This design was run with a modified .lib file in place of the original IHP SG13G2 PDK's. Gate delays, capacitances and power were changed (see the excerpt below), so these are not the results of the original IHP SG13G2. The PDK's .lef, .gds and wire RC files are unchanged.

===== config.mk =====
export PLATFORM = ihp-sg13g2
export DESIGN_NAME = mbus_layer_power_seq
export DESIGN_NICKNAME = d
export VERILOG_FILES = /design/src/rtl/mbus_pwr_pkg.sv /design/src/rtl/mbus_rr_arbiter.sv /design/src/rtl/mbus_layer_power_seq.sv
export SDC_FILE = /design/constraint.sdc
export NUM_CORES = 1
export LEC_CHECK = 0
export BUFFER_PORTS_ARGS = -buffer_cell sg13g2_buf_2
export CORE_MARGIN = 30
export CORE_UTILIZATION = 55
export DETAILED_ROUTE_END_ITERATION = 10
export GPL_TIMING_DRIVEN = 0
export LIB_FILES = /design/modified/sg13g2_stdcell_typ_1p20V_25C.lib
export PLACE_DENSITY = 0.86
export SLEW_MARGIN = 20
export SYNTH_ARGS = -nofsm -noshare
export SYNTH_HDL_FRONTEND = slang
export SYNTH_HIERARCHICAL = 1
export SYNTH_SLANG_ARGS = --single-unit

===== constraint.sdc =====
create_clock -name CLK -period 2.8 [get_ports CLK]
set_input_delay 0.42 -clock CLK [delete_from_list [all_inputs] [get_ports CLK]]
set_output_delay 0.42 -clock CLK [all_outputs]
set_load 0.01 [all_outputs]

===== src/rtl/mbus_pwr_pkg.sv =====
// Shared types and constants for the MBus layer power sequencer.
package mbus_pwr_pkg;

    typedef enum logic [3:0] {
        ST_IDLE,
        ST_W_PWR,
        ST_W_CLK,
        ST_W_RST,
        ST_W_ISO,
        ST_S_ISO,
        ST_S_RST,
        ST_S_CLK,
        ST_S_PWR
    } state_t;

    localparam logic HELD = 1'b1;
    localparam logic REL  = 1'b0;

    // Domain index width, never narrower than one bit.
    function automatic int unsigned idx_w(input int unsigned n);
        return (n <= 1) ? 1 : $clog2(n);
    endfunction

endpackage


===== src/rtl/mbus_rr_arbiter.sv =====
// Combinational round-robin arbiter: lowest requesting index at or above the pointer, wrapping.
module mbus_rr_arbiter #(
    parameter int unsigned N     = 4,
    parameter int unsigned IDX_W = 2
) (
    input  logic [N-1:0]     i_req,
    input  logic [IDX_W-1:0] i_ptr,
    output logic [N-1:0]     o_gnt_oh,
    output logic [IDX_W-1:0] o_gnt_idx,
    output logic             o_gnt_vld
);

    int unsigned w_idx;

    always_comb begin
        o_gnt_oh  = '0;
        o_gnt_idx = '0;
        o_gnt_vld = 1'b0;
        w_idx     = 0;
        for (int unsigned off = 0; off < N; off++) begin
            w_idx = (32'(i_ptr) + off) % N;
            if (!o_gnt_vld && i_req[IDX_W'(w_idx)]) begin
                o_gnt_vld                  = 1'b1;
                o_gnt_idx                  = IDX_W'(w_idx);
                o_gnt_oh[IDX_W'(w_idx)]    = 1'b1;
            end
        end
    end

endmodule


===== src/rtl/mbus_layer_power_seq.sv =====
// Shared wake/sleep sequencer for NUM_DOMAINS MBus layer power domains, one domain at a time.
module mbus_layer_power_seq
    import mbus_pwr_pkg::*;
#(
    parameter int unsigned NUM_DOMAINS = 4,
    parameter int unsigned STEP_CYCLES = 4,
    parameter int unsigned IDX_W       = idx_w(NUM_DOMAINS)
) (
    input  logic                   CLK,
    input  logic                   RESET,
    input  logic [NUM_DOMAINS-1:0] WAKE_REQ,
    input  logic [NUM_DOMAINS-1:0] SLEEP_REQ,
    output logic [NUM_DOMAINS-1:0] LC_POWER_ON,
    output logic [NUM_DOMAINS-1:0] LC_RELEASE_CLK,
    output logic [NUM_DOMAINS-1:0] LC_RELEASE_RST,
    output logic [NUM_DOMAINS-1:0] LC_RELEASE_ISO,
    output logic [NUM_DOMAINS-1:0] DOMAIN_ACTIVE,
    output logic                   BUSY,
    output logic [IDX_W-1:0]       CUR_DOMAIN
);

    localparam int unsigned CNT_W = $clog2(STEP_CYCLES + 1);

    state_t                 r_state, w_state_nxt;
    logic [CNT_W-1:0]       r_cnt, w_cnt_nxt;
    logic [IDX_W-1:0]       r_cur, w_cur_nxt, r_ptr, w_ptr_nxt;
    logic [NUM_DOMAINS-1:0] r_wake_pend, w_wake_pend_nxt, r_sleep_pend, w_sleep_pend_nxt;
    logic [NUM_DOMAINS-1:0] r_pwr, r_clk, r_rst, r_iso, r_active;
    logic [NUM_DOMAINS-1:0] w_pwr_nxt, w_clk_nxt, w_rst_nxt, w_iso_nxt, w_active_nxt;
    logic                   r_busy;

    logic [NUM_DOMAINS-1:0] w_gnt_oh, w_gnt_clr, w_waking_oh, w_up;
    logic [IDX_W-1:0]       w_gnt_idx;
    logic                   w_gnt_vld, w_gnt_wake, w_grant, w_step_done;

    mbus_rr_arbiter #(
        .N     (NUM_DOMAINS),
        .IDX_W (IDX_W)
    ) u_arb (
        .i_req     (r_wake_pend | r_sleep_pend),
        .i_ptr     (r_ptr),
        .o_gnt_oh  (w_gnt_oh),
        .o_gnt_idx (w_gnt_idx),
        .o_gnt_vld (w_gnt_vld)
    );

    assign w_gnt_wake  = |(r_wake_pend & w_gnt_oh);
    assign w_step_done = (r_cnt == CNT_W'(STEP_CYCLES - 1));

    // Sequencer next state and next output levels.
    always_comb begin
        w_state_nxt  = r_state;
        w_cnt_nxt    = r_cnt + CNT_W'(1);
        w_cur_nxt    = r_cur;
        w_ptr_nxt    = r_ptr;
        w_pwr_nxt    = r_pwr;
        w_clk_nxt    = r_clk;
        w_rst_nxt    = r_rst;
        w_iso_nxt    = r_iso;
        w_active_nxt = r_active;
        w_grant      = 1'b0;
        case (r_state)
            ST_IDLE: begin
                w_cnt_nxt = '0;
                if (w_gnt_vld) begin
                    w_grant   = 1'b1;
                    w_cur_nxt = w_gnt_idx;
                    w_ptr_nxt = (w_gnt_idx == IDX_W'(NUM_DOMAINS - 1)) ? '0 : w_gnt_idx + IDX_W'(1);
                    if (w_gnt_wake) begin
                        w_state_nxt          = ST_W_PWR;
                        w_pwr_nxt[w_gnt_idx] = REL;
                    end else begin
                        w_state_nxt             = ST_S_ISO;
                        w_iso_nxt[w_gnt_idx]    = HELD;
                        w_active_nxt[w_gnt_idx] = 1'b0;
                    end
                end
            end
            ST_W_PWR: if (w_step_done) begin
                w_state_nxt      = ST_W_CLK;
                w_clk_nxt[r_cur] = REL;
                w_cnt_nxt        = '0;
            end
            ST_W_CLK: if (w_step_done) begin
                w_state_nxt      = ST_W_RST;
                w_rst_nxt[r_cur] = REL;
                w_cnt_nxt        = '0;
            end
            ST_W_RST: if (w_step_done) begin
                w_state_nxt         = ST_W_ISO;
                w_iso_nxt[r_cur]    = REL;
                w_active_nxt[r_cur] = 1'b1;
                w_cnt_nxt           = '0;
            end
            ST_S_ISO: if (w_step_done) begin
                w_state_nxt      = ST_S_RST;
                w_rst_nxt[r_cur] = HELD;
                w_cnt_nxt        = '0;
            end
            ST_S_RST: if (w_step_done) begin
                w_state_nxt      = ST_S_CLK;
                w_clk_nxt[r_cur] = HELD;
                w_cnt_nxt        = '0;
            end
            ST_S_CLK: if (w_step_done) begin
                w_state_nxt      = ST_S_PWR;
                w_pwr_nxt[r_cur] = HELD;
                w_cnt_nxt        = '0;
            end
            ST_W_ISO, ST_S_PWR: if (w_step_done) begin
                w_state_nxt = ST_IDLE;
                w_cnt_nxt   = '0;
            end
            default: begin
                w_state_nxt = ST_IDLE;
                w_cnt_nxt   = '0;
            end
        endcase
    end

    // A domain counts as "up" once a wake is granted and until a sleep is granted.
    always_comb begin
        w_gnt_clr   = w_grant ? w_gnt_oh : '0;
        w_waking_oh = '0;
        for (int unsigned i = 0; i < NUM_DOMAINS; i++) begin
            w_waking_oh[i] = (r_state inside {ST_W_PWR, ST_W_CLK, ST_W_RST, ST_W_ISO})
                             && (r_cur == IDX_W'(i));
        end
        w_up = (r_active & ~(w_gnt_clr & ~{NUM_DOMAINS{w_gnt_wake}}))
             | (w_gnt_clr & {NUM_DOMAINS{w_gnt_wake}})
             | w_waking_oh;
        w_wake_pend_nxt  = (r_wake_pend  & ~w_gnt_clr) | (WAKE_REQ  & ~w_up);
        w_sleep_pend_nxt = (r_sleep_pend & ~w_gnt_clr) | (SLEEP_REQ &  w_up);
    end

    always_ff @(posedge CLK) begin
        if (RESET) begin
            r_state      <= ST_IDLE;
            r_cnt        <= '0;
            r_cur        <= '0;
            r_ptr        <= '0;
            r_wake_pend  <= '0;
            r_sleep_pend <= '0;
            r_pwr        <= '1;
            r_clk        <= '1;
            r_rst        <= '1;
            r_iso        <= '1;
            r_active     <= '0;
            r_busy       <= 1'b0;
        end else begin
            r_state      <= w_state_nxt;
            r_cnt        <= w_cnt_nxt;
            r_cur        <= w_cur_nxt;
            r_ptr        <= w_ptr_nxt;
            r_wake_pend  <= w_wake_pend_nxt;
            r_sleep_pend <= w_sleep_pend_nxt;
            r_pwr        <= w_pwr_nxt;
            r_clk        <= w_clk_nxt;
            r_rst        <= w_rst_nxt;
            r_iso        <= w_iso_nxt;
            r_active     <= w_active_nxt;
            r_busy       <= (w_state_nxt != ST_IDLE);
        end
    end

    assign LC_POWER_ON    = r_pwr;
    assign LC_RELEASE_CLK = r_clk;
    assign LC_RELEASE_RST = r_rst;
    assign LC_RELEASE_ISO = r_iso;
    assign DOMAIN_ACTIVE  = r_active;
    assign BUSY           = r_busy;
    assign CUR_DOMAIN     = r_cur;

`ifndef SYNTHESIS
    logic [NUM_DOMAINS-1:0] w_mid;
    assign w_mid = ~((r_pwr & r_clk & r_rst & r_iso) | ~(r_pwr | r_clk | r_rst | r_iso));

    a_release_order: assert property (@(posedge CLK) disable iff (RESET)
        ((~r_iso & r_rst) | (~r_rst & r_clk) | (~r_clk & r_pwr)) == '0);
    a_one_in_flight: assert property (@(posedge CLK) disable iff (RESET) $onehot0(w_mid));
`endif

endmodule


===== ihp-sg13g2_excerpts/config.mk =====
# Some lines of ihp-sg13g2/config.mk
# The design's config.mk overrides what is set with ?=.
export DONT_USE_CELLS += \
sg13g2_lgcp_1 \
sg13g2_sighold \
sg13g2_slgcp_1 \
sg13g2_dfrbp_2
export IO_PLACER_V ?= Metal2
export IO_PLACER_H ?= Metal3
export MIN_ROUTING_LAYER    ?= Metal2
export MAX_ROUTING_LAYER    ?= Metal5

===== ihp-sg13g2_excerpts/tech.lef =====
# Some lines of ihp-sg13g2/lef/sg13g2_tech.lef
LAYER Metal1
  TYPE ROUTING ;
  DIRECTION HORIZONTAL ;
  PITCH 0.42 ;
  WIDTH 0.16 ;
END Metal1
LAYER Metal2
  TYPE ROUTING ;
  DIRECTION VERTICAL ;
  PITCH 0.48 ;
  WIDTH 0.20 ;
END Metal2
LAYER Metal3
  TYPE ROUTING ;
  DIRECTION HORIZONTAL ;
  PITCH 0.42 ;
  WIDTH 0.20 ;
END Metal3
LAYER Metal4
  TYPE ROUTING ;
  DIRECTION VERTICAL ;
  PITCH 0.48 ;
  WIDTH 0.20 ;
END Metal4
LAYER Metal5
  TYPE ROUTING ;
  DIRECTION HORIZONTAL ;
  PITCH 0.42 ;
  WIDTH 0.20 ;
END Metal5
# Some lines of ihp-sg13g2/lef/sg13g2_stdcell.lef
SITE CoreSite
  CLASS CORE ;
  SIZE 0.48 BY 3.78 ;
END CoreSite

===== ihp-sg13g2_excerpts/setRC.tcl =====
# Some lines of ihp-sg13g2/setRC.tcl
# Resistance in kohm and capacitance in pF, per um of wire. Final timing uses extracted values instead.
set_layer_rc -layer Metal2 -resistance 2.53519E-03 -capacitance 1.69121E-04
set_layer_rc -layer Metal3 -resistance 1.54329E-03 -capacitance 1.82832E-04
set_layer_rc -layer Metal4 -resistance 6.31424E-04 -capacitance 1.66454E-04
set_layer_rc -layer Metal5 -resistance 6.84051E-04 -capacitance 8.57431E-05
set_wire_rc -signal -resistance 2.07259E-03 -capacitance 1.73072E-04
set_wire_rc -clock -resistance 2.48603E-03 -capacitance 1.44812E-04

===== ihp-sg13g2_excerpts/modified/cells.lib =====
/* modified .lib: these are not the original PDK's values */
/* Excerpt of the modified library that the flow read. It holds, for a selection of cell families,
   the type with the most total area after synthesis of run 1. Some cells of the worst setup path
   after layout of run 1 are included. Delay tables are given for some arcs of that path, cut to the
   rows and columns near its slews and loads. Where several tables fit an arc's edges, the slowest
   sets its delay; tables that set no delay on this path are left out. Further tables are examples,
   with their first few index points only. Everything else is left out. */
/* /design/modified/sg13g2_stdcell_typ_1p20V_25C.lib (modified) */
library (sg13g2_stdcell_typ_1p20V_25C) {
  delay_model : table_lookup;
  capacitive_load_unit (1,pf);
  leakage_power_unit : "1pW";
  time_unit : "1ns";
  voltage_unit : "1V";
  input_threshold_pct_fall : 50;
  input_threshold_pct_rise : 50;
  nom_voltage : 1.2;
  output_threshold_pct_fall : 50;
  output_threshold_pct_rise : 50;
  slew_lower_threshold_pct_fall : 20;
  slew_lower_threshold_pct_rise : 20;
  slew_upper_threshold_pct_fall : 80;
  slew_upper_threshold_pct_rise : 80;
  power_lut_template (POWER_7x7ds1) {
    variable_1 : input_transition_time;
    variable_2 : total_output_net_capacitance;
  }
  lu_table_template (TIMING_DELAY_7x7ds1) {
    variable_1 : input_net_transition;
    variable_2 : total_output_net_capacitance;
  }
  power_lut_template (passive_POWER_7x1ds1) {
    variable_1 : input_transition_time;
  }
  cell (sg13g2_a21o_1) {
    area : 12.7008;
    pin (X) {
      direction : "output";
      function : "((A1*A2)+B1)";
      timing () {
        related_pin : "A1";
        timing_sense : positive_unate;
        timing_type : combinational;
        when : "!B1";
        cell_fall (TIMING_DELAY_7x7ds1) {
          index_1 ("0.0186, 0.0966");
          index_2 ("0.001, 0.0234");
          values ( \
            "0.150931, 0.255299", \
            "0.199939, 0.305417" \
          );
        }
      }
    }
    pin (A1) {
      direction : "input";
      capacitance : 0.00298934;
    }
    pin (A2) {
      direction : "input";
      capacitance : 0.00308807;
    }
    pin (B1) {
      direction : "input";
      capacitance : 0.00289479;
    }
  }
  cell (sg13g2_a21oi_1) {
    area : 9.072;
    cell_leakage_power : 87.0025;
    pin (Y) {
      direction : "output";
      function : "!((A1*A2)+B1)";
      internal_power () {
        related_pin : "B1";
        rise_power (POWER_7x7ds1) {
          index_1 ("0.0186, 0.0966, 0.174");
          index_2 ("0.001, 0.0234");
          values ( \
            "0.00207249, 0.002486", \
            "0.00201756, 0.00225601", \
            "0.00215988, 0.00218527" \
          );
        }
      }
    }
    pin (A1) {
      direction : "input";
      capacitance : 0.00331531;
    }
    pin (A2) {
      direction : "input";
      capacitance : 0.00335444;
    }
    pin (B1) {
      direction : "input";
      capacitance : 0.00316612;
    }
  }
  cell (sg13g2_a221oi_1) {
    area : 14.5152;
    pin (Y) {
      direction : "output";
      function : "!((A1*A2)+(B1*B2)+C1)";
      timing () {
        related_pin : "B2";
        timing_sense : negative_unate;
        timing_type : combinational;
        when : "(A1 * !A2 * B1 * !C1)";
        cell_rise (TIMING_DELAY_7x7ds1) {
          index_1 ("0.0186, 0.0966");
          index_2 ("0.001, 0.0234, 0.039");
          values ( \
            "0.176031, 0.503316, 0.728411", \
            "0.223478, 0.553648, 0.779289" \
          );
        }
      }
    }
    pin (A1) {
      direction : "input";
      capacitance : 0.00326321;
    }
    pin (A2) {
      direction : "input";
      capacitance : 0.00330272;
    }
    pin (B1) {
      direction : "input";
      capacitance : 0.00321698;
    }
    pin (B2) {
      direction : "input";
      capacitance : 0.00332265;
    }
    pin (C1) {
      direction : "input";
      capacitance : 0.00314149;
    }
  }
  cell (sg13g2_a22oi_1) {
    area : 10.8486;
    pin (Y) {
      direction : "output";
      function : "!((A1*A2)+(B1*B2))";
      timing () {
        related_pin : "B2";
        timing_sense : negative_unate;
        timing_type : combinational;
        when : "(A1 * !A2)";
        cell_fall (TIMING_DELAY_7x7ds1) {
          index_1 ("0.0966, 0.174, 0.3294");
          index_2 ("0.001, 0.0234");
          values ( \
            "0.0981545, 0.279487", \
            "0.121653, 0.338704", \
            "0.153474, 0.431407" \
          );
        }
      }
    }
    pin (A1) {
      direction : "input";
      capacitance : 0.00341397;
    }
    pin (A2) {
      direction : "input";
      capacitance : 0.00340526;
    }
    pin (B1) {
      direction : "input";
      capacitance : 0.00334166;
    }
    pin (B2) {
      direction : "input";
      capacitance : 0.00331693;
    }
  }
  cell (sg13g2_and2_1) {
    area : 9.072;
    cell_leakage_power : 110.088;
    pin (X) {
      direction : "output";
      function : "(A*B)";
    }
    pin (A) {
      direction : "input";
      capacitance : 0.00302565;
    }
    pin (B) {
      direction : "input";
      capacitance : 0.00301798;
    }
  }
  cell (sg13g2_and2_2) {
    area : 10.8864;
    pin (X) {
      direction : "output";
      function : "(A*B)";
      timing () {
        related_pin : "B";
        timing_sense : positive_unate;
        timing_type : combinational;
        cell_fall (TIMING_DELAY_7x7ds1) {
          index_1 ("0.174, 0.3294, 0.6408");
          index_2 ("0.001, 0.0468");
          values ( \
            "0.193431, 0.285332", \
            "0.250199, 0.347785", \
            "0.329867, 0.439975" \
          );
        }
      }
    }
    pin (A) {
      direction : "input";
      capacitance : 0.00302098;
    }
    pin (B) {
      direction : "input";
      capacitance : 0.00303833;
    }
  }
  cell (sg13g2_buf_1) {
    area : 7.2576;
    cell_leakage_power : 97.079;
    pin (X) {
      direction : "output";
      function : "A";
    }
    pin (A) {
      direction : "input";
      capacitance : 0.00294241;
    }
  }
  cell (sg13g2_buf_16) {
    area : 45.36;
    pin (X) {
      direction : "output";
      function : "A";
      timing () {
        related_pin : "A";
        timing_sense : positive_unate;
        timing_type : combinational;
        cell_fall (TIMING_DELAY_7x7ds1) {
          index_1 ("0.0186, 0.0966, 0.174");
          index_2 ("0.001, 0.3744");
          values ( \
            "0.113621, 0.233208", \
            "0.180283, 0.302198", \
            "0.224543, 0.350134" \
          );
        }
      }
    }
    pin (A) {
      direction : "input";
      capacitance : 0.0221649;
    }
  }
  cell (sg13g2_dfrbpq_1) {
    area : 48.9888;
    cell_leakage_power : 219.522;
    pin (Q) {
      direction : "output";
      function : "IQ";
    }
    pin (CLK) {
      direction : "input";
      capacitance : 0.00268659;
      internal_power () {
        rise_power (passive_POWER_7x1ds1) {
          index_1 ("0.0186, 0.0966, 0.174");
          values ( \
            "0.015576, 0.0150313, 0.0150685" \
          );
        }
      }
    }
    pin (D) {
      direction : "input";
      capacitance : 0.00137703;
    }
    pin (RESET_B) {
      direction : "input";
      capacitance : 0.00493406;
    }
    ff (IQ,IQN) {
      clear : "RESET_B'";
      clocked_on : "CLK";
      next_state : "D";
    }
  }
  cell (sg13g2_dfrbpq_2) {
    area : 50.8032;
    pin (Q) {
      direction : "output";
      function : "IQ";
      timing () {
        related_pin : "CLK";
        timing_sense : non_unate;
        timing_type : rising_edge;
        cell_fall (TIMING_DELAY_7x7ds1) {
          index_1 ("0.0186, 0.0966");
          index_2 ("0.001, 0.0468");
          values ( \
            "0.228511, 0.313962", \
            "0.279991, 0.365343" \
          );
        }
      }
    }
    pin (CLK) {
      direction : "input";
      capacitance : 0.00269569;
    }
    pin (D) {
      direction : "input";
      capacitance : 0.00138058;
    }
    pin (RESET_B) {
      direction : "input";
      capacitance : 0.0049768;
    }
    ff (IQ,IQN) {
      clear : "RESET_B'";
      clocked_on : "CLK";
      next_state : "D";
    }
  }
  cell (sg13g2_inv_1) {
    area : 5.4432;
    cell_leakage_power : 49.7725;
    pin (Y) {
      direction : "output";
      function : "!(A)";
      timing () {
        related_pin : "A";
        timing_sense : negative_unate;
        timing_type : combinational;
        cell_rise (TIMING_DELAY_7x7ds1) {
          index_1 ("0.0186, 0.0966, 0.174");
          index_2 ("0.001, 0.0234");
          values ( \
            "0.027968, 0.11546", \
            "0.0541734, 0.173235", \
            "0.0672646, 0.219001" \
          );
        }
      }
    }
    pin (A) {
      direction : "input";
      capacitance : 0.00286745;
    }
  }
  cell (sg13g2_mux2_1) {
    area : 18.144;
    cell_leakage_power : 216.778;
    pin (X) {
      direction : "output";
      function : "(!S*A0)+(S*A1)";
      timing () {
        related_pin : "A0";
        timing_sense : positive_unate;
        timing_type : combinational;
        cell_fall (TIMING_DELAY_7x7ds1) {
          index_1 ("0.0186, 0.0966");
          index_2 ("0.001, 0.0234");
          values ( \
            "0.181737, 0.320922", \
            "0.240824, 0.382048" \
          );
        }
      }
    }
    pin (A0) {
      direction : "input";
      capacitance : 0.00264152;
    }
    pin (A1) {
      direction : "input";
      capacitance : 0.00274038;
    }
    pin (S) {
      direction : "input";
      capacitance : 0.00479779;
    }
  }
  cell (sg13g2_nand2_1) {
    area : 7.2576;
    cell_leakage_power : 35.7481;
    pin (Y) {
      direction : "output";
      function : "!(A*B)";
      timing () {
        related_pin : "A";
        timing_sense : negative_unate;
        timing_type : combinational;
        cell_rise (TIMING_DELAY_7x7ds1) {
          index_1 ("0.0186, 0.0966, 0.174");
          index_2 ("0.001, 0.0234");
          values ( \
            "0.034077, 0.13029", \
            "0.0655584, 0.194269", \
            "0.081269, 0.244962" \
          );
        }
      }
    }
    pin (A) {
      direction : "input";
      capacitance : 0.00369399;
    }
    pin (B) {
      direction : "input";
      capacitance : 0.00381199;
    }
  }
  cell (sg13g2_nor2_1) {
    area : 7.2576;
    cell_leakage_power : 72.1434;
    pin (Y) {
      direction : "output";
      function : "!(A+B)";
      timing () {
        related_pin : "A";
        timing_sense : negative_unate;
        timing_type : combinational;
        cell_rise (TIMING_DELAY_7x7ds1) {
          index_1 ("0.0186, 0.0966, 0.174");
          index_2 ("0.001, 0.0234");
          values ( \
            "0.0717309, 0.295688", \
            "0.112194, 0.348908", \
            "0.13418, 0.395345" \
          );
        }
      }
    }
    pin (A) {
      direction : "input";
      capacitance : 0.00343597;
    }
    pin (B) {
      direction : "input";
      capacitance : 0.00329854;
    }
  }
  cell (sg13g2_o21ai_1) {
    area : 9.072;
    cell_leakage_power : 88.648;
    pin (Y) {
      direction : "output";
      function : "!((A1+A2)*B1)";
      timing () {
        related_pin : "A1";
        timing_sense : negative_unate;
        timing_type : combinational;
        cell_rise (TIMING_DELAY_7x7ds1) {
          index_1 ("0.0186, 0.0966, 0.174");
          index_2 ("0.001, 0.0234, 0.039");
          values ( \
            "0.112962, 0.37793, 0.559363", \
            "0.161139, 0.432694, 0.614606", \
            "0.192464, 0.479563, 0.66214" \
          );
        }
      }
      internal_power () {
        related_pin : "B1";
        rise_power (POWER_7x7ds1) {
          index_1 ("0.0186, 0.0966");
          index_2 ("0.001, 0.0234, 0.039");
          values ( \
            "0.00179519, 0.00233957, 0.00233149", \
            "0.00163261, 0.00208938, 0.00213069" \
          );
        }
      }
    }
    pin (A1) {
      direction : "input";
      capacitance : 0.00374242;
    }
    pin (A2) {
      direction : "input";
      capacitance : 0.00370807;
    }
    pin (B1) {
      direction : "input";
      capacitance : 0.00356269;
    }
  }
  cell (sg13g2_or2_1) {
    area : 9.072;
    cell_leakage_power : 66.6391;
    pin (X) {
      direction : "output";
      function : "(A+B)";
      timing () {
        related_pin : "A";
        timing_sense : positive_unate;
        timing_type : combinational;
        cell_rise (TIMING_DELAY_7x7ds1) {
          index_1 ("0.0186, 0.0966");
          index_2 ("0.001, 0.0234");
          values ( \
            "0.0721494, 0.156596", \
            "0.119719, 0.204836" \
          );
        }
      }
    }
    pin (A) {
      direction : "input";
      capacitance : 0.00229594;
    }
    pin (B) {
      direction : "input";
      capacitance : 0.00213632;
    }
  }
  cell (sg13g2_tiehi) {
    area : 7.2576;
    cell_leakage_power : 35.4203;
    pin (L_HI) {
      direction : "output";
      function : "1";
    }
  }
  cell (sg13g2_xnor2_1) {
    area : 14.5152;
    cell_leakage_power : 105.174;
    pin (Y) {
      direction : "output";
      function : "!(A^B)";
      timing () {
        related_pin : "A";
        timing_sense : non_unate;
        timing_type : combinational;
        cell_rise (TIMING_DELAY_7x7ds1) {
          index_1 ("0.0186, 0.0966, 0.174");
          index_2 ("0.001, 0.0234");
          values ( \
            "0.0679951, 0.233019", \
            "0.102422, 0.273229", \
            "0.123809, 0.307959" \
          );
        }
      }
    }
    pin (A) {
      direction : "input";
      capacitance : 0.00652128;
    }
    pin (B) {
      direction : "input";
      capacitance : 0.00590244;
    }
  }
}

# results with the modified .lib
Yosys cells after proc, flatten, opt, wreduce, memory -nomap -nowiden. Index checks and enable logic that the tools add are counted.

Add/subtract/negate cells: 5. $mul: 0. Div/mod/pow operators: 0. $lt $le $gt $ge: 12. Eq/ne operators: 22. Shift-type cells: 0. Mux-type cells: 64. Bitwise operators: 33. Reduce and logical (&&, ||, !) cells: 33.

Operators by type and width (count): 4-bit two-way mux (26); 4-bit AND (13); 4-bit OR (13); 4-bit case mux with 2 select lines (5); 4-bit case mux with 8 select lines (1); 4-bit inverter (6); 2-bit by 3-bit less-than comparator with 1-bit output (second input constant) (6); 4-bit by 3-bit equality test with 1-bit output (second input constant) (4); 1-bit two-way mux (16); 2-bit inequality test (second input constant) (8); 1-bit logical AND (13); 1-bit demux with 2-bit select (6); 2-bit by 1-bit greater-or-equal comparator with 1-bit output (second input constant) (6); 2-bit two-way mux (5); 1-bit binary-select mux with 2-bit select (4); 4-bit by 2-bit equality test with 1-bit output (second input constant) (2); 4-bit AND reduction (2); 2-bit nonzero test (4); 4-bit nonzero test (2); 8-bit OR reduction (1); 2-bit equality test (second input constant) (3); 3-bit AND reduction (2); 2-bit by 1-bit adder with 2-bit output (second input constant) (2); 2-bit adder (second input constant) (2); 15 further kinds (17).

Register bits after elaboration: 40. Bits in latches: 0. RAM bits: 0. ROM bits: 0. Output and inout bits: 23. Word-level logic and storage cells: 181. Memories: 0.

Logic depth before layout (Yosys ltp). Gate-level depths: netlist of run 1.

Word-level depth: 24. Gate-level depth with buffers: 8. Mapped depth without buffers: 8.

Modules after synthesis. The synthesis of run 1 kept the hierarchy.

By module, submodules not included: mbus_layer_power_seq (times used 1, cells an instance 262, area an instance 4016.8 um^2, seq. area each 1959.6 um^2); mbus_rr_arbiter (times used 1, cells an instance 32, area an instance 319.3 um^2, seq. area each 0.0 um^2).

Worst setup path after synthesis of run 1. OpenSTA, ideal clock, no wires.

Path type: reg2reg. Start: register r_wake_pend[2]. End: register r_pwr[1], in the netlist LC_POWER_ON[1]. Arrival: 2001 ps. Required time: 2571 ps. Slack: 570 ps. Cell stages (with the launch flop): 9. Cells stage by stage: dfrbpq_1 > or2_1 > nor2_1 > a221oi_1 > nor2_1 > a22oi_1 > and2_1 > nor4_2 > a221oi_1.

RTL lines: from (decl) (RTL line mbus_layer_power_seq.sv:27) `logic [NUM_DOMAINS-1:0] r_wake_pend, w_wake_pend_nxt, r_sleep_pend, w_sleep_pend_nxt;`; from (signal assigned) (RTL line mbus_layer_power_seq.sv:155) `r_wake_pend <= w_wake_pend_nxt;`; 4-bit OR * (RTL line mbus_layer_power_seq.sv:40) `.i_req (r_wake_pend | r_sleep_pend),`; 1-bit binary-select mux with 2-bit select (RTL line mbus_rr_arbiter.sv:22) `if (!o_gnt_vld && i_req[IDX_W'(w_idx)]) begin`; 1-bit two-way mux (not written as such) (RTL line mbus_rr_arbiter.sv:22); 1-bit two-way mux (RTL line mbus_rr_arbiter.sv:22); 1-bit logical NOT (RTL line mbus_rr_arbiter.sv:22); 1-bit logical AND (RTL line mbus_rr_arbiter.sv:22); 1-bit two-way mux (RTL line mbus_rr_arbiter.sv:22); 1-bit logical NOT (RTL line mbus_rr_arbiter.sv:22); (+2 left out); 1-bit logical NOT (RTL line mbus_rr_arbiter.sv:22); 1-bit logical AND (RTL line mbus_rr_arbiter.sv:22); 4-bit two-way mux * (RTL line mbus_rr_arbiter.sv:22); via w_gnt_oh[0] (RTL line mbus_layer_power_seq.sv:32) `logic [NUM_DOMAINS-1:0] w_gnt_oh, w_gnt_clr, w_waking_oh, w_up;`; 4-bit AND * (RTL line mbus_layer_power_seq.sv:47) `assign w_gnt_wake = |(r_wake_pend & w_gnt_oh);`; 4-bit OR reduction * (RTL line mbus_layer_power_seq.sv:47); 2-bit inequality test (no source line) *; 4-bit AND reduction (no source line) *; to (signal assigned) (RTL line mbus_layer_power_seq.sv:157) `r_pwr <= w_pwr_nxt;`; to (decl) (RTL line mbus_layer_power_seq.sv:28) `logic [NUM_DOMAINS-1:0] r_pwr, r_clk, r_rst, r_iso, r_active;`.

Mark *: on every way through the listed nets, which the timed path passes. The rest lies on a longest branch. The select of a mux whose other input is x is not followed. A chain may end at the register's enable or synchronous reset.

Worst setup path in the final report of run 1.
Start: register r_ptr[1]. End: register r_sleep_pend[2].

Cells in the longest elaborated chain, start to end: 22.

RTL lines: from (decl) (RTL line mbus_layer_power_seq.sv:26) `logic [IDX_W-1:0] r_cur, w_cur_nxt, r_ptr, w_ptr_nxt;`; from (signal assigned) (RTL line mbus_layer_power_seq.sv:154) `r_ptr <= w_ptr_nxt;`; branches (longest 11 deep; another with 2-bit by 3-bit less-than comparator with 1-bit output); 4-bit two-way mux * (RTL line mbus_rr_arbiter.sv:22); via w_gnt_oh[1] (RTL line mbus_layer_power_seq.sv:32); 4-bit AND * (RTL line mbus_layer_power_seq.sv:47); 4-bit OR reduction * (RTL line mbus_layer_power_seq.sv:47); 4-bit inverter (RTL line mbus_layer_power_seq.sv:129) `w_up = (r_active & ~(w_gnt_clr & ~{NUM_DOMAINS{w_gnt_wake}}))`; 4-bit AND (RTL line mbus_layer_power_seq.sv:129); 4-bit inverter (RTL line mbus_layer_power_seq.sv:129); 4-bit AND (RTL line mbus_layer_power_seq.sv:129); 4-bit OR * (RTL line mbus_layer_power_seq.sv:130) `| (w_gnt_clr & {NUM_DOMAINS{w_gnt_wake}})`; 4-bit OR * (RTL line mbus_layer_power_seq.sv:131) `| w_waking_oh;`; 4-bit AND * (RTL line mbus_layer_power_seq.sv:133) `w_sleep_pend_nxt = (r_sleep_pend & ~w_gnt_clr) | (SLEEP_REQ & w_up);`; 4-bit OR * (RTL line mbus_layer_power_seq.sv:133); to (signal assigned) (RTL line mbus_layer_power_seq.sv:156) `r_sleep_pend <= w_sleep_pend_nxt;`; to (decl) (RTL line mbus_layer_power_seq.sv:27).

Mark *: on every way through the listed nets, which the timed path passes. The select of a mux whose other input is x is not followed.

The excerpt's cells in the synthesized netlist of run 1.
Instances and area: dfrbpq_1 (count 40, area of all instances 1959.6 um^2); a21oi_1 (count 29, area of all instances 263.1 um^2); o21ai_1 (count 24, area of all instances 217.7 um^2); a221oi_1 (count 12, area of all instances 174.2 um^2); nor2_1 (count 23, area of all instances 166.9 um^2); nand2_1 (count 22, area of all instances 159.7 um^2); mux2_1 (count 8, area of all instances 145.2 um^2); inv_1 (count 26, area of all instances 141.5 um^2); or2_1 (count 11, area of all instances 99.8 um^2); a22oi_1 (count 8, area of all instances 86.8 um^2); buf_1 (count 8, area of all instances 58.1 um^2); and2_1 (count 6, area of all instances 54.4 um^2); xnor2_1 (count 2, area of all instances 29.0 um^2); a21o_1 (count 2, area of all instances 25.4 um^2); tiehi (count 1, area of all instances 7.3 um^2); types not in the excerpt (15) (count 72, area of all instances 747.5 um^2); all cells (count 294, area of all instances 4336.1 um^2).

Cell delays on the worst setup path of the routed design of run 1. Loads are pin plus wire capacitance. Wire resistance can move a delay away from a plain table lookup.

Path type: reg2reg. Launch clock arrival: 0.4680 ns.

Arc by arc: dfrbpq_2 (timing arc CLK -> Q, edges rise -> fall, wire delay to the input 0.0000 ns, input slew 0.0799 ns, output load 0.0235 pF, arc delay 0.3107 ns); buf_8 (timing arc A -> X, edges fall -> fall, wire delay to the input 0.0003 ns, input slew 0.0664 ns, output load 0.0273 pF, arc delay 0.1712 ns); buf_16 (timing arc A -> X, edges fall -> fall, wire delay to the input 0.0005 ns, input slew 0.0482 ns, output load 0.0401 pF, arc delay 0.1514 ns); a21o_1 (timing arc A1 -> X, edges fall -> fall, wire delay to the input 0.0003 ns, input slew 0.0434 ns, output load 0.0045 pF, arc delay 0.1829 ns); a221oi_1 (timing arc B2 -> Y, edges fall -> rise, wire delay to the input 0.0000 ns, input slew 0.0525 ns, output load 0.0108 pF, arc delay 0.3399 ns); a22oi_1 (timing arc B2 -> Y, edges rise -> fall, wire delay to the input 0.0002 ns, input slew 0.3212 ns, output load 0.0165 pF, arc delay 0.3420 ns); and2_2 (timing arc B -> X, edges fall -> fall, wire delay to the input 0.0001 ns, input slew 0.2839 ns, output load 0.0209 pF, arc delay 0.2752 ns); buf_2 (timing arc A -> X, edges fall -> fall, wire delay to the input 0.0001 ns, input slew 0.0727 ns, output load 0.0158 pF, arc delay 0.1913 ns); mux2_1 (timing arc A0 -> X, edges fall -> fall, wire delay to the input 0.0004 ns, input slew 0.0674 ns, output load 0.0048 pF, arc delay 0.2423 ns); a221oi_1 (timing arc B2 -> Y, edges fall -> rise, wire delay to the input 0.0000 ns, input slew 0.0777 ns, output load 0.0027 pF, arc delay 0.2374 ns).

Arrival: 2.9142 ns. Required time: 3.0511 ns. Slack: 0.1368 ns.

# results with the modified .lib
==> results by group, run 1 <==
Run status
  – Outcome: finished, final reports clean

Worst setup path
  – Most used cell, CP: a221oi_1
  – Crit-path leading delay family: compound AO/OA/AOI/OAI gates
  – CP cell instances: buf_8 -> buf_16 -> a21o_1 -> a221oi_1 -> a22oi_1 -> and2_2 -> buf_2 -> mux2_1 -> a221oi_1
  – Worst reg2reg path depth: 9
  – CP peak stage delay: 0.34 ns
  – WS Path Type: reg2reg
  – CP endpoint kind: flop
  – CP arrival: 2.91 ns
  – Critical Path Stages: 9
  – Critical-path maximum fanout: 8
  – Worst Path Required: roughly 3 ns
  – Buffer and inverter count on the worst path: 3
  – Startpoint Class: flop
  – Slowest CP cell: a221oi_1

Floorplanning
  – Starting Density: between 50% and 60%
  – Die area: approximately 22000 um^2
  – # IOs: 33
  – Tap cells: 0
  – Core area: 7680 um^2
  – Die Height: 149 um
  – Horiz. Die Dim: 149 um
  – Rows: 23

Clocking
  – Clock Sinks: 40
  – Root Driver: buf_4
  – Worst skew pair latency: around 0.47 ns
  – TritonCTS clock tree: done
  – Clock-pin slew on the worst setup and hold paths: roughly 0.080 ns
  – H-tree levels: 3
  – Clk buf depth: 2
  – CTS buffer count: 9

Drt
  – Via count: 2410
  – DRC Markers: 0
  – Vias per cell: 6.10
  – Detailed-route wire length per cell: 23.4 um
  – Remaining antenna violation count after routing: 0
  – Post-Route WL: 9260 um
  – DR pass1 iterations: 4
  – DRT iter0 DRCs: 253

Power and ir drop
  – Worst VDD drop: 4010 uV
  – Final Power: 0.00238 W
  – Leak Pwr: roughly 110 nW
  – Register share of total power: 52.6%
  – Int Pwr: around 0.0018 W
  – Switching power: 0.000625 W
  – Combinational fraction of design power: 35.5%
  – Clock network power share: 11.9%
  – Pwr per Cell Area: 452 nW/um^2
  – Sw Share: 26.3%

Timing
  – Clock skew: 0.0108 ns
  – Max-slew violation count: 0
  – Hold slack: 0.255 ns
  – Crit path time final: 2.66 ns
  – Endpoints failing setup: 0
  – Setup TNS: 0 ns
  – Slew HR: ~68%
  – F_max: ~0.38 GHz
  – Unrepaired setup endpoints after global routing: true
  – Final Cycle Share: 95.1%
  – Max-fanout violation count: 0
  – Final hold viol count: 0
  – Worst-Margin Slew: approximately 0.8 ns

Yosys
  – Most area-hungry cell type in the Yosys netlist: dfrbpq_1
  – Syn Area/Cell: around 15 um^2
  – Ranking of synthesized cells by area: dfrbpq_1 (45%), a21oi_1 (6.1%), o21ai_1 (5.0%), a221oi_1 (4.0%), nor2_1 (3.8%)
  – Synth Instances: around 290
  – Synth top area share: approximately 45%
  – Sequential share of the synthesized area: approximately 45%
  – Synth cell count leaders: dfrbpq_1 (40), a21oi_1 (29), inv_1 (26)
  – Synthesis Warnings: 4
  – Top_reg_cell synth: dfrbpq_1
  – Most common cell in the netlist: dfrbpq_1
  – Mapped cell area: 4340 um^2
  – Yosys cell types: 30
  – FF+latch count, synth: 40

Place
  – Placer Congestion: 0.482
  – # port buffers: 32
  – Cells after DPL: 379
  – Dpl hpwl: 7400 um

Cells and area
  – Finished Layout Cells: 395
  – # diodes: 0
  – Share of cells above drive strength 1: 14.9%
  – Fillers: ~400
  – Area Growth Syn to Fin: 21.2%
  – Nets@finish: 407

Hold path
  – Worst min-delay path category: in2reg
  – Hold depth: 3

Global route
  – Initial antenna violation count: 0
  – First-pass GRT wire length: 14000 um
  – Number of global-route vias before repair: 2228
  – Gr ovfl total: 0
  – Largest net degree at the start of global routing: 9
  – Total Routing Usage GR: 5.61%

Run
  – Max cap viols: 0
-- layer usage --
| metal | global-route usage [%] | vias to the layer above | routed length [um] |
|---|---|---|---|
| Metal5 | 0 | - | 42 |
| Metal4 | 0 | 2 | 691 |
| Metal3 | 7.90 | 99 | 3560 |
| Metal2 | 15.4 | 1077 | 4960 |
| Metal1 | - | 1232 | - |
-- registers in the layout, summed over array words and instances (netlist names) --
register,cells
r_cnt,3
LC_RELEASE_CLK,4
r_ptr,2
CUR_DOMAIN,2
r_sleep_pend,4
r_wake_pend,4
LC_POWER_ON,4
LC_RELEASE_RST,4
r_state,4
DOMAIN_ACTIVE,4
BUSY,1
LC_RELEASE_ISO,4
-- placed cells by master (no fill, tap or decap), types with 2 or more instances in the layout --
| master | netlist | layout |
|---|---|---|
| a21o_1 | 2 | 2 |
| a21oi_1 | 29 | 29 |
| a221oi_1 | 12 | 12 |
| a22oi_1 | 8 | 8 |
| and2_1 | 6 | 5 |
| buf_1 | 8 | 27 |
| buf_2 | 1 | 34 |
| buf_4 | 0 | 9 |
| dfrbpq_1 | 40 | 39 |
| inv_1 | 26 | 25 |
| mux2_1 | 8 | 8 |
| nand2_1 | 22 | 21 |
| nand2b_1 | 9 | 9 |
| nand3_1 | 13 | 13 |
| nand4_1 | 4 | 4 |
| nor2_1 | 23 | 22 |
| nor2_2 | 1 | 2 |
| nor2b_1 | 14 | 14 |
| nor3_1 | 14 | 14 |
| nor4_1 | 5 | 5 |
| nor4_2 | 2 | 2 |
| o21ai_1 | 24 | 24 |
| or2_1 | 11 | 7 |
| or2_2 | 0 | 4 |
| or3_1 | 2 | 2 |
| or4_1 | 2 | 2 |
| tiehi | 1 | 40 |
| xnor2_1 | 2 | 2 |
-- area by class of cell --
| class | instances | area [um^2] | area share (%) |
|---|---|---|---|
| plain buffers | 10 | 90.7 | 1.73 |
| multi-input cells | 217 | 2160 | 41.0 |
| flip-flops and latches | 40 | 1960 | 37.3 |
| inverters | 26 | 143 | 2.73 |
| repair buffers | 53 | 483 | 9.19 |
| tie cells | 40 | 290 | 5.52 |
| clock buffers | 9 | 131 | 2.49 |
-- metrics by stage --
step           setup slack [ns]  utilization [%]  instance area, um^2
2_1_floorplan             0.570                -                 4620
3_5_place_dp            -0.0407             65.3                 5010
3_3_place_gp              0.160             63.9                 4910
5_1_grt                 -0.0441             68.4                 5250
6_report                  0.137             68.4                 5250
4_1_cts                 0.00240             67.0                 5150
-- path summary, 6_finish.rpt --
| check | slack (ns) | from | end |
|---|---|---|---|
| worst min-delay path | 0.26 | WAKE_REQ[2] | r_wake_pend[2]$_SDFF_PP0_ |
| worst max register to register | 0.14 | r_ptr[1]$_SDFFE_PP0P_ | r_sleep_pend[2]$_SDFF_PP0_ |
| worst max-delay path | 0.14 | r_ptr[1]$_SDFFE_PP0P_ | r_sleep_pend[2]$_SDFF_PP0_ |
| worst min register to register | 0.46 | r_cnt[2]$_SDFF_PP0_ | r_cnt[2]$_SDFF_PP0_ |
-- worst min-delay path, cell delays in order --
cell,delay [ns]
buf_2,0.10
nand3_1,0.06
o21ai_1,0.09
-- logic make-up after synthesis --
family	after synthesis	share of synthesized area (%)
DFF	40	45.2
and+or+nand+nor	132	27.6
buffers and inverters	36	5.36
muxes	8	3.35
xor gates and xnor gates	2	0.670
other	1	0.167
AOI/OAI and AO/OA	75	17.7
-- power by group through the flow --
stage | Sequential (W) | Clock, W | Combinational [W]
2_1_floorplan | 0.00128 | 0 | 0.000551
3_3_place_gp | 0.00129 | 0 | 0.000712
3_5_place_dp | 0.00127 | 0 | 0.000764
4_1_cts | 0.00125 | 0.000292 | 0.000772
5_1_grt | 0.00125 | 0.000313 | 0.000913
6_report | 0.00125 | 0.000284 | 0.000843
-- repair_timing --
item	in CTS	in global routing
hold buffers	0	0
pin swaps	3	9
endpoints found under the setup margin	8	20
cloned	0	0
setup buffers	0	7
resized for setup	2	12
Power figures use the tool's default switching activity.
==> run 2: changes to the inputs <==
--- a/config.mk
+++ b/config.mk
@@ -5,13 +5,14 @@
 export SDC_FILE = /design/constraint.sdc
 export NUM_CORES = 1
 export LEC_CHECK = 0
+export ABC_AREA = 1
 export BUFFER_PORTS_ARGS = -buffer_cell sg13g2_buf_2
 export CORE_MARGIN = 30
 export CORE_UTILIZATION = 55
 export DETAILED_ROUTE_END_ITERATION = 10
 export GPL_TIMING_DRIVEN = 0
 export LIB_FILES = /design/modified/sg13g2_stdcell_typ_1p20V_25C.lib
-export PLACE_DENSITY = 0.86
+export PLACE_DENSITY = 0.85
 export SLEW_MARGIN = 20
 export SYNTH_ARGS = -nofsm -noshare
 export SYNTH_HDL_FRONTEND = slang
# results with the modified .lib
==> run 2 against run 1 <==
Effect of this change:
- critical path type unchanged
- register-to-register slack worse by 0.73 ns
- maximum frequency is 21% lower
- setup slack worse by 0.73 ns
- combinational power grew to 2.7 times the previous value
- the flow now finishes with violations (negative setup slack)
- cell count is 30% higher
- largest cell class unchanged
- power is 69% higher
- sequential share of layout area is 5.0 points lower
- die area is 6.6% higher
- sequential power is 16% higher
==> results by group, run 2 <==
Worst setup path
  – Startpoint Class: flop
  – Worst reg2reg setup slack: -0.59 ns
  – CP endpoint: DOMAIN_ACTIVE[0]$_SDFFE_PP0P_
  – Slowest CP cell: dfrbpq_2
  – RR Startpoint: r_ptr[0]$_SDFFE_PP0P_
  – WS Path Type: reg2reg
  – CP cell instances: buf_8 -> inv_8 -> nand2_2 -> nand2_2 -> nand2_2 -> nand2_2 -> buf_1 -> nand3_1 -> nand2_1 -> inv_2 -> nand3_1 -> nand2_1 -> nand2_2 -> inv_2 -> nand2_2 -> nand2_2 -> nand3_1 -> buf_8 -> nand2_2 -> nand2_2 -> nand3_1 -> inv_1
  – CP arrival: 3.72 ns
  – Worst Path Required: approximately 3.1 ns
  – CP peak stage delay: 0.35 ns
  – Start point of the critical path: r_ptr[0]$_SDFFE_PP0P_
  – Worst reg2reg path depth: 22
  – CP endpoint kind: flop
  – Critical-path maximum fanout: 8
  – Most used cell, CP: nand2_2
  – Worst reg2reg endpoint: DOMAIN_ACTIVE[0]$_SDFFE_PP0P_

Clocking
  – Clk buf depth: 2
  – Clock-pin slew on the worst setup and hold paths: 0.08 ns
  – TritonCTS clock tree: done
  – Root Driver: buf_4
  – Worst skew pair latency: 0.48 ns
  – H-tree levels: 3
  – Clock Sinks: 40
  – CTS buffer count: 9

Hold path
  – Hold depth: 2
  – Worst min-delay path category: in2reg

Timing
  – Clock skew: between 0.009 and 0.01 ns
  – Max-slew violation count: 0
  – Worst setup margin: -0.591 ns
  – Final hold viol count: 0
  – F_max: 0.295 GHz
  – Worst-Margin Slew: 0.546 ns
  – Final Cycle Share: 121%
  – Max-fanout violation count: 0
  – Endpoints failing setup: 22
  – Unrepaired setup endpoints after global routing: true
  – Crit path time final: around 3.4 ns
  – Setup TNS: -9.65 ns
  – Slew HR: between 70% and 80%

Place
  – Placer Congestion: 0.479
  – # port buffers: 32
  – Dpl hpwl: 8160 um
  – DP Worst Slack: -1.27 ns

Drt
  – DR pass1 iterations: 4
  – Vias per cell: 5.61
  – DRC Markers: 0
  – Via count: 2891
  – Post-Route WL: 10700 um
  – Remaining antenna violation count after routing: 0
  – Detailed-route wire length per cell: ~21 um
  – DRT iter0 DRCs: 329

Cells and area
  – Commonest cells after routing, fill and taps aside: nand2_1 (81), nand3_1 (63), nand2_2 (47), inv_1 (46), tiehi (40)
  – # diodes: 0
  – Share of cells above drive strength 1: 24.9%
  – Area Growth Syn to Fin: 26.1%
  – Commonest non-fill, non-tap cell in the layout: nand2_1
  – Nets@finish: 521

Floorplanning
  – Rows: 24
  – Die area: between 20000 and 25000 um^2
  – Core area: 8450 um^2
  – # IOs: 33
  – Starting Density: 57.0%
  – Tap cells: 0
  – Die Height: roughly 150 um
  – Horiz. Die Dim: 154 um

Yosys
  – Syn Area/Cell: 12.3 um^2
  – Mapped cell area: just under 5000 um^2
  – Synthesis Warnings: 4
  – Synth top area share: 40.7%
  – FF+latch count, synth: 40
  – Top_reg_cell synth: dfrbpq_1
  – Yosys cell types: 25
  – Most common cell in the netlist: nand2_1
  – Synth cell count leaders: nand2_1 (112), nand3_1 (63), inv_1 (48)
  – Most area-hungry cell type in the Yosys netlist: dfrbpq_1
  – Ranking of synthesized cells by area: dfrbpq_1 (41%), nand2_1 (17%), nand3_1 (12%), inv_1 (5.4%), o21ai_1 (4.5%)
  – Sequential share of the synthesized area: 40.7%
  – Synth Instances: approximately 390

Power and ir drop
  – Pwr per Cell Area: 663 nW/um^2
  – Worst VDD drop: 18400 uV
  – Final Power: 0.00403 W
  – Leak Pwr: 109 nW

Global route
  – First-pass GRT wire length: 16700 um
  – Total Routing Usage GR: 6.11%
  – Gr ovfl total: 0
  – Largest net degree at the start of global routing: 9
  – Initial antenna violation count: 0
  – Number of global-route vias before repair: 2753

Run status
  – Outcome: finished, violations left
  – Failing checks: negative setup slack

Run
  – Max cap viols: 0
## run 2: kinds of logic (layout without fill, tap and decap cells)
kind of cell / Yosys count / count (layout) / share of synthesized area, %
AO/OA/AOI/OAI: 45 / 45 / 8.66
other: 1 / 40 / 0.151
flip-flops: 40 / 40 / 40.7
buffers and inverters: 63 / 146 / 8.40
XOR/XNOR: 1 / 1 / 0.301
AND/OR/NAND/NOR: 243 / 243 / 41.8
## run 2: final cells by class
cell class	instances	area, um^2
Clock inverter	6	32.7
Inverter	56	356
Sequential cell	40	1970
Clock buffer	9	131
Timing Repair Buffer	69	653
Tie cell	40	290
Buffer	6	63.5
Multi-Input combinational cell	289	2590
Fill cell	428	2370
## run 2: layer usage
layer,share of wire (%),GRT usage [%],up-vias,routed length [um]
Metal1,-,-,1493,-
Metal2,53,16.3,1282,5700
Metal3,41,8.93,116,4400
Metal4,5.7,0,0,613
Metal5,0,0,-,0
## run 2: worst max-delay path, delay by kind of cell, from the launching register on
family	cells	cell delay [ns]
flops	1	0.35
buf+inv	7	0.91
simple gates	15	1.96
## run 2: repair_timing
action                                  4_1_cts  5_1_grt
cloned                                        0        0
gates resized for setup                      38       18
hold buffers                                  0        0
setup buffers                                27        6
endpoints found under the setup margin       27       27
pin swaps                                    14       12
## run 2: how the worst min path moves through the flow
stage                              startpoint                     to
after global routing                    RESET  r_state[0]$_SDFF_PP0_
after detailed placement  r_cnt[2]$_SDFF_PP0_    r_cnt[2]$_SDFF_PP0_
after floorplan           r_cnt[2]$_SDFF_PP0_    r_cnt[2]$_SDFF_PP0_
after CTS                               RESET  r_state[0]$_SDFF_PP0_
after global placement    r_cnt[2]$_SDFF_PP0_    r_cnt[2]$_SDFF_PP0_
final                                   RESET  r_state[0]$_SDFF_PP0_
## run 2: report_power, final
group / total [W] / internal [W] / switching, W
Clock: 0.000311 / 0.000169 / 0.000141
Combinational: 0.00226 / 0.00102 / 0.00125
Sequential: 0.00145 / 0.00136 / 0.0000954
## run 2: metrics by stage
step	instances	hold slack [ns]	util [%]	cell area (um^2)
5_1_grt	515	0.158	71.9	6080
6_report	515	0.215	71.9	6080
4_1_cts	513	0.182	71.1	6010
3_3_place_gp	464	0.411	64.2	5420
2_1_floorplan	432	0.385	-	5130
3_5_place_dp	472	0.411	64.9	5480
==> run 3: changes to the inputs <==
--- a/config.mk
+++ b/config.mk
@@ -12,6 +12,7 @@
 export DETAILED_ROUTE_END_ITERATION = 10
 export GPL_TIMING_DRIVEN = 0
 export LIB_FILES = /design/modified/sg13g2_stdcell_typ_1p20V_25C.lib
+export MAX_ROUTING_LAYER = Metal4
 export PLACE_DENSITY = 0.85
 export SLEW_MARGIN = 20
 export SYNTH_ARGS = -nofsm -noshare
# results with the modified .lib
==> run 3 against run 2 <==
Effect of this change:
- the run still ends with negative setup slack unresolved
- sequential power about the same
- first-iteration DRC count down 30%
- critical path depth unchanged
- combinational power barely moved
- maximum frequency increased by 0.41%
- sequential share of layout area did not move
- power fell by 0.66%
- sequential cell count unchanged
- cell count up 0.19%
- utilization is the same
- worst hold slack lost 0.012 ns
- critical path type unchanged
- largest power group unchanged
==> results by group, run 3 (synthesis gave the netlist of run 2 again) <==
Run status
  – Outcome: finished, violations left
  – Failing checks: negative setup slack

Drt
  – Post-Route WL: 10800 um
  – DRC Markers: 0
  – Remaining antenna violation count after routing: 0
  – Max layer used: Metal4
  – WL Metal2: 5800 um
  – WL Metal4: 600 um
  – DRT iter0 DRCs: 229
  – DR pass1 iterations: 4
  – Via count: about 2900
  – Vias per cell: 5.53
  – Metal3 wire len: ~4400 um
  – Detailed-route wire length per cell: around 21 um

Floorplanning
  – Tap cells: 0
  – Die Height: 154 um
  – Horiz. Die Dim: 154 um
  – Core area: ~8400 um^2
  – Rows: 24
  – Starting Density: 57.0%
  – # IOs: 33
  – Die area: roughly 24000 um^2

Cells and area
  – Final core utilization: between 70% and 80%
  – Fillers: approximately 430
  – Register Area: 1970 um^2
  – Commonest non-fill, non-tap cell in the layout: nand2_1
  – Multi-input logic area: 2580 um^2
  – # diodes: 0
  – Commonest cells after routing, fill and taps aside: nand2_1 (83), nand3_1 (63), inv_1 (48), nand2_2 (45), tiehi (40)
  – Nets@finish: 522
  – Share of cells above drive strength 1: approximately 24%
  – Area Growth Syn to Fin: 26.1%

Worst setup path
  – WS Path Type: reg2reg
  – Worst reg2reg endpoint: DOMAIN_ACTIVE[0]$_SDFFE_PP0P_
  – CP cell instances: buf_8 -> inv_8 -> nand2_2 -> nand2_2 -> nand2_2 -> nand2_2 -> buf_1 -> nand3_1 -> nand2_1 -> inv_2 -> nand3_1 -> nand2_1 -> nand2_2 -> inv_2 -> nand2_2 -> nand2_2 -> nand3_1 -> buf_8 -> nand2_2 -> nand2_2 -> nand3_1 -> inv_1
  – CP peak stage delay: 0.35 ns
  – CP arrival: around 3.7 ns
  – Most used cell, CP: nand2_2
  – Buffer and inverter count on the worst path: 7
  – Startpoint Class: flop
  – CP endpoint kind: flop
  – Worst Path Required: 3.13 ns
  – Critical Path Stages: 22
  – Start point of the critical path: r_ptr[0]$_SDFFE_PP0P_
  – Crit-path leading delay family: simple AND/OR/NAND/NOR gates
  – CP endpoint: DOMAIN_ACTIVE[0]$_SDFFE_PP0P_
  – RR Startpoint: r_ptr[0]$_SDFFE_PP0P_
  – Critical-path maximum fanout: 8
  – Worst reg2reg setup slack: -0.58 ns
  – Slowest CP cell: dfrbpq_2
  – Worst reg2reg path depth: 22

Hold path
  – Worst min-delay path category: in2reg

Timing
  – Worst setup margin: -0.577 ns
  – Max-slew violation count: 0
  – Final hold viol count: 0
  – Crit path time final: 3.38 ns
  – Setup TNS: -9.46 ns
  – Max-fanout violation count: 0
  – F_max: ~0.30 GHz
  – Final Cycle Share: 121%
  – Unrepaired setup endpoints after global routing: true
  – Clock skew: 0.00810 ns
  – Endpoints failing setup: 24
  – Worst-Margin Slew: between 0.5 and 0.6 ns
  – Slew HR: 79.7%

Clocking
  – Clock Sinks: 40
  – Worst skew pair latency: 0.48 ns
  – H-tree levels: 3
  – TritonCTS clock tree: done
  – Clock-pin slew on the worst setup and hold paths: around 0.08 ns
  – Root Driver: buf_4
  – Clk buf depth: 2
  – CTS buffer count: 9

Power and ir drop
  – Worst VDD drop: about 19000 uV
  – Pwr per Cell Area: roughly 660 nW/um^2
  – Leak Pwr: 109 nW

Global route
  – Largest net degree at the start of global routing: 9
  – Initial antenna violation count: 0
  – Gr ovfl total: 0
  – Number of global-route vias before repair: 2779
  – Total Routing Usage GR: under 10%
  – First-pass GRT wire length: about 17000 um

Run
  – Max cap viols: 0

Place
  – # port buffers: 32
  – Placer Congestion: slightly below 0.6
  – Dpl hpwl: 8160 um
  – DP Worst Slack: -1.27 ns
==> run 3: changes by cell type in the layout (fill, tap and decap cells not counted) <==
cell / delta
nand2_1: +2
buf_2: -1
inv_1: +2
inv_2: -2
nand2_2: -2
a21oi_2: +1
a21oi_1: -1
buf_1: +2
==> run 3: metrics by stage <==
stage	instances	hold WS [ns]	instance area (um^2)	total power [W]
global placement	464	0.411	5420	0.00316
finish	516	0.204	6080	0.00400
floorplan	432	0.385	5130	0.00283
detailed placement	472	0.411	5480	0.00323
CTS	513	0.182	6010	0.00390
global route	516	0.143	6080	0.00422
==> run 3: routing by layer <==
| layer | track usage (%) | vias to the layer above |
|---|---|---|
| Metal5 | - | - |
| Metal4 | 0.0953 | 0 |
| Metal3 | 8.95 | 109 |
| Metal2 | 16.2 | 1247 |
| Metal1 | - | 1497 |
==> run 3: final cells by class <==
cell class                      instances  share of cell area (%)
Multi-Input combinational cell        289                    42.5
Tie cell                               40                    4.78
Sequential cell                        40                    32.3
Clock inverter                          6                   0.537
Inverter                               56                    5.79
Clock buffer                            9                    2.15
Timing Repair Buffer                   70                    10.8
Buffer                                  6                    1.05
==> run 3: worst min path at each step <==
stage                                    from               endpoint  slack (ns)  cells after the start
after floorplan           r_cnt[2]$_SDFF_PP0_    r_cnt[2]$_SDFF_PP0_        0.39                      2
after global placement    r_cnt[2]$_SDFF_PP0_    r_cnt[2]$_SDFF_PP0_        0.41                      2
after detailed placement  r_cnt[2]$_SDFF_PP0_    r_cnt[2]$_SDFF_PP0_        0.41                      2
after CTS                               RESET  r_state[0]$_SDFF_PP0_        0.18                      2
after global routing                    RESET  r_state[0]$_SDFF_PP0_        0.14                      2
final                                   RESET  r_state[0]$_SDFF_PP0_        0.20                      2
==> run 3: power by group <==
group / internal, W / switching (W)
Clock: 0.000169 / 0.000139
Combinational: 0.00100 / 0.00124
Sequential: 0.00136 / 0.0000953
==> run 3: timing repair <==
action	CTS	global route
pin swaps	14	14
setup buffers	27	5
hold buffers	0	0
gates resized for setup	38	14
setup endpoints to repair	27	27
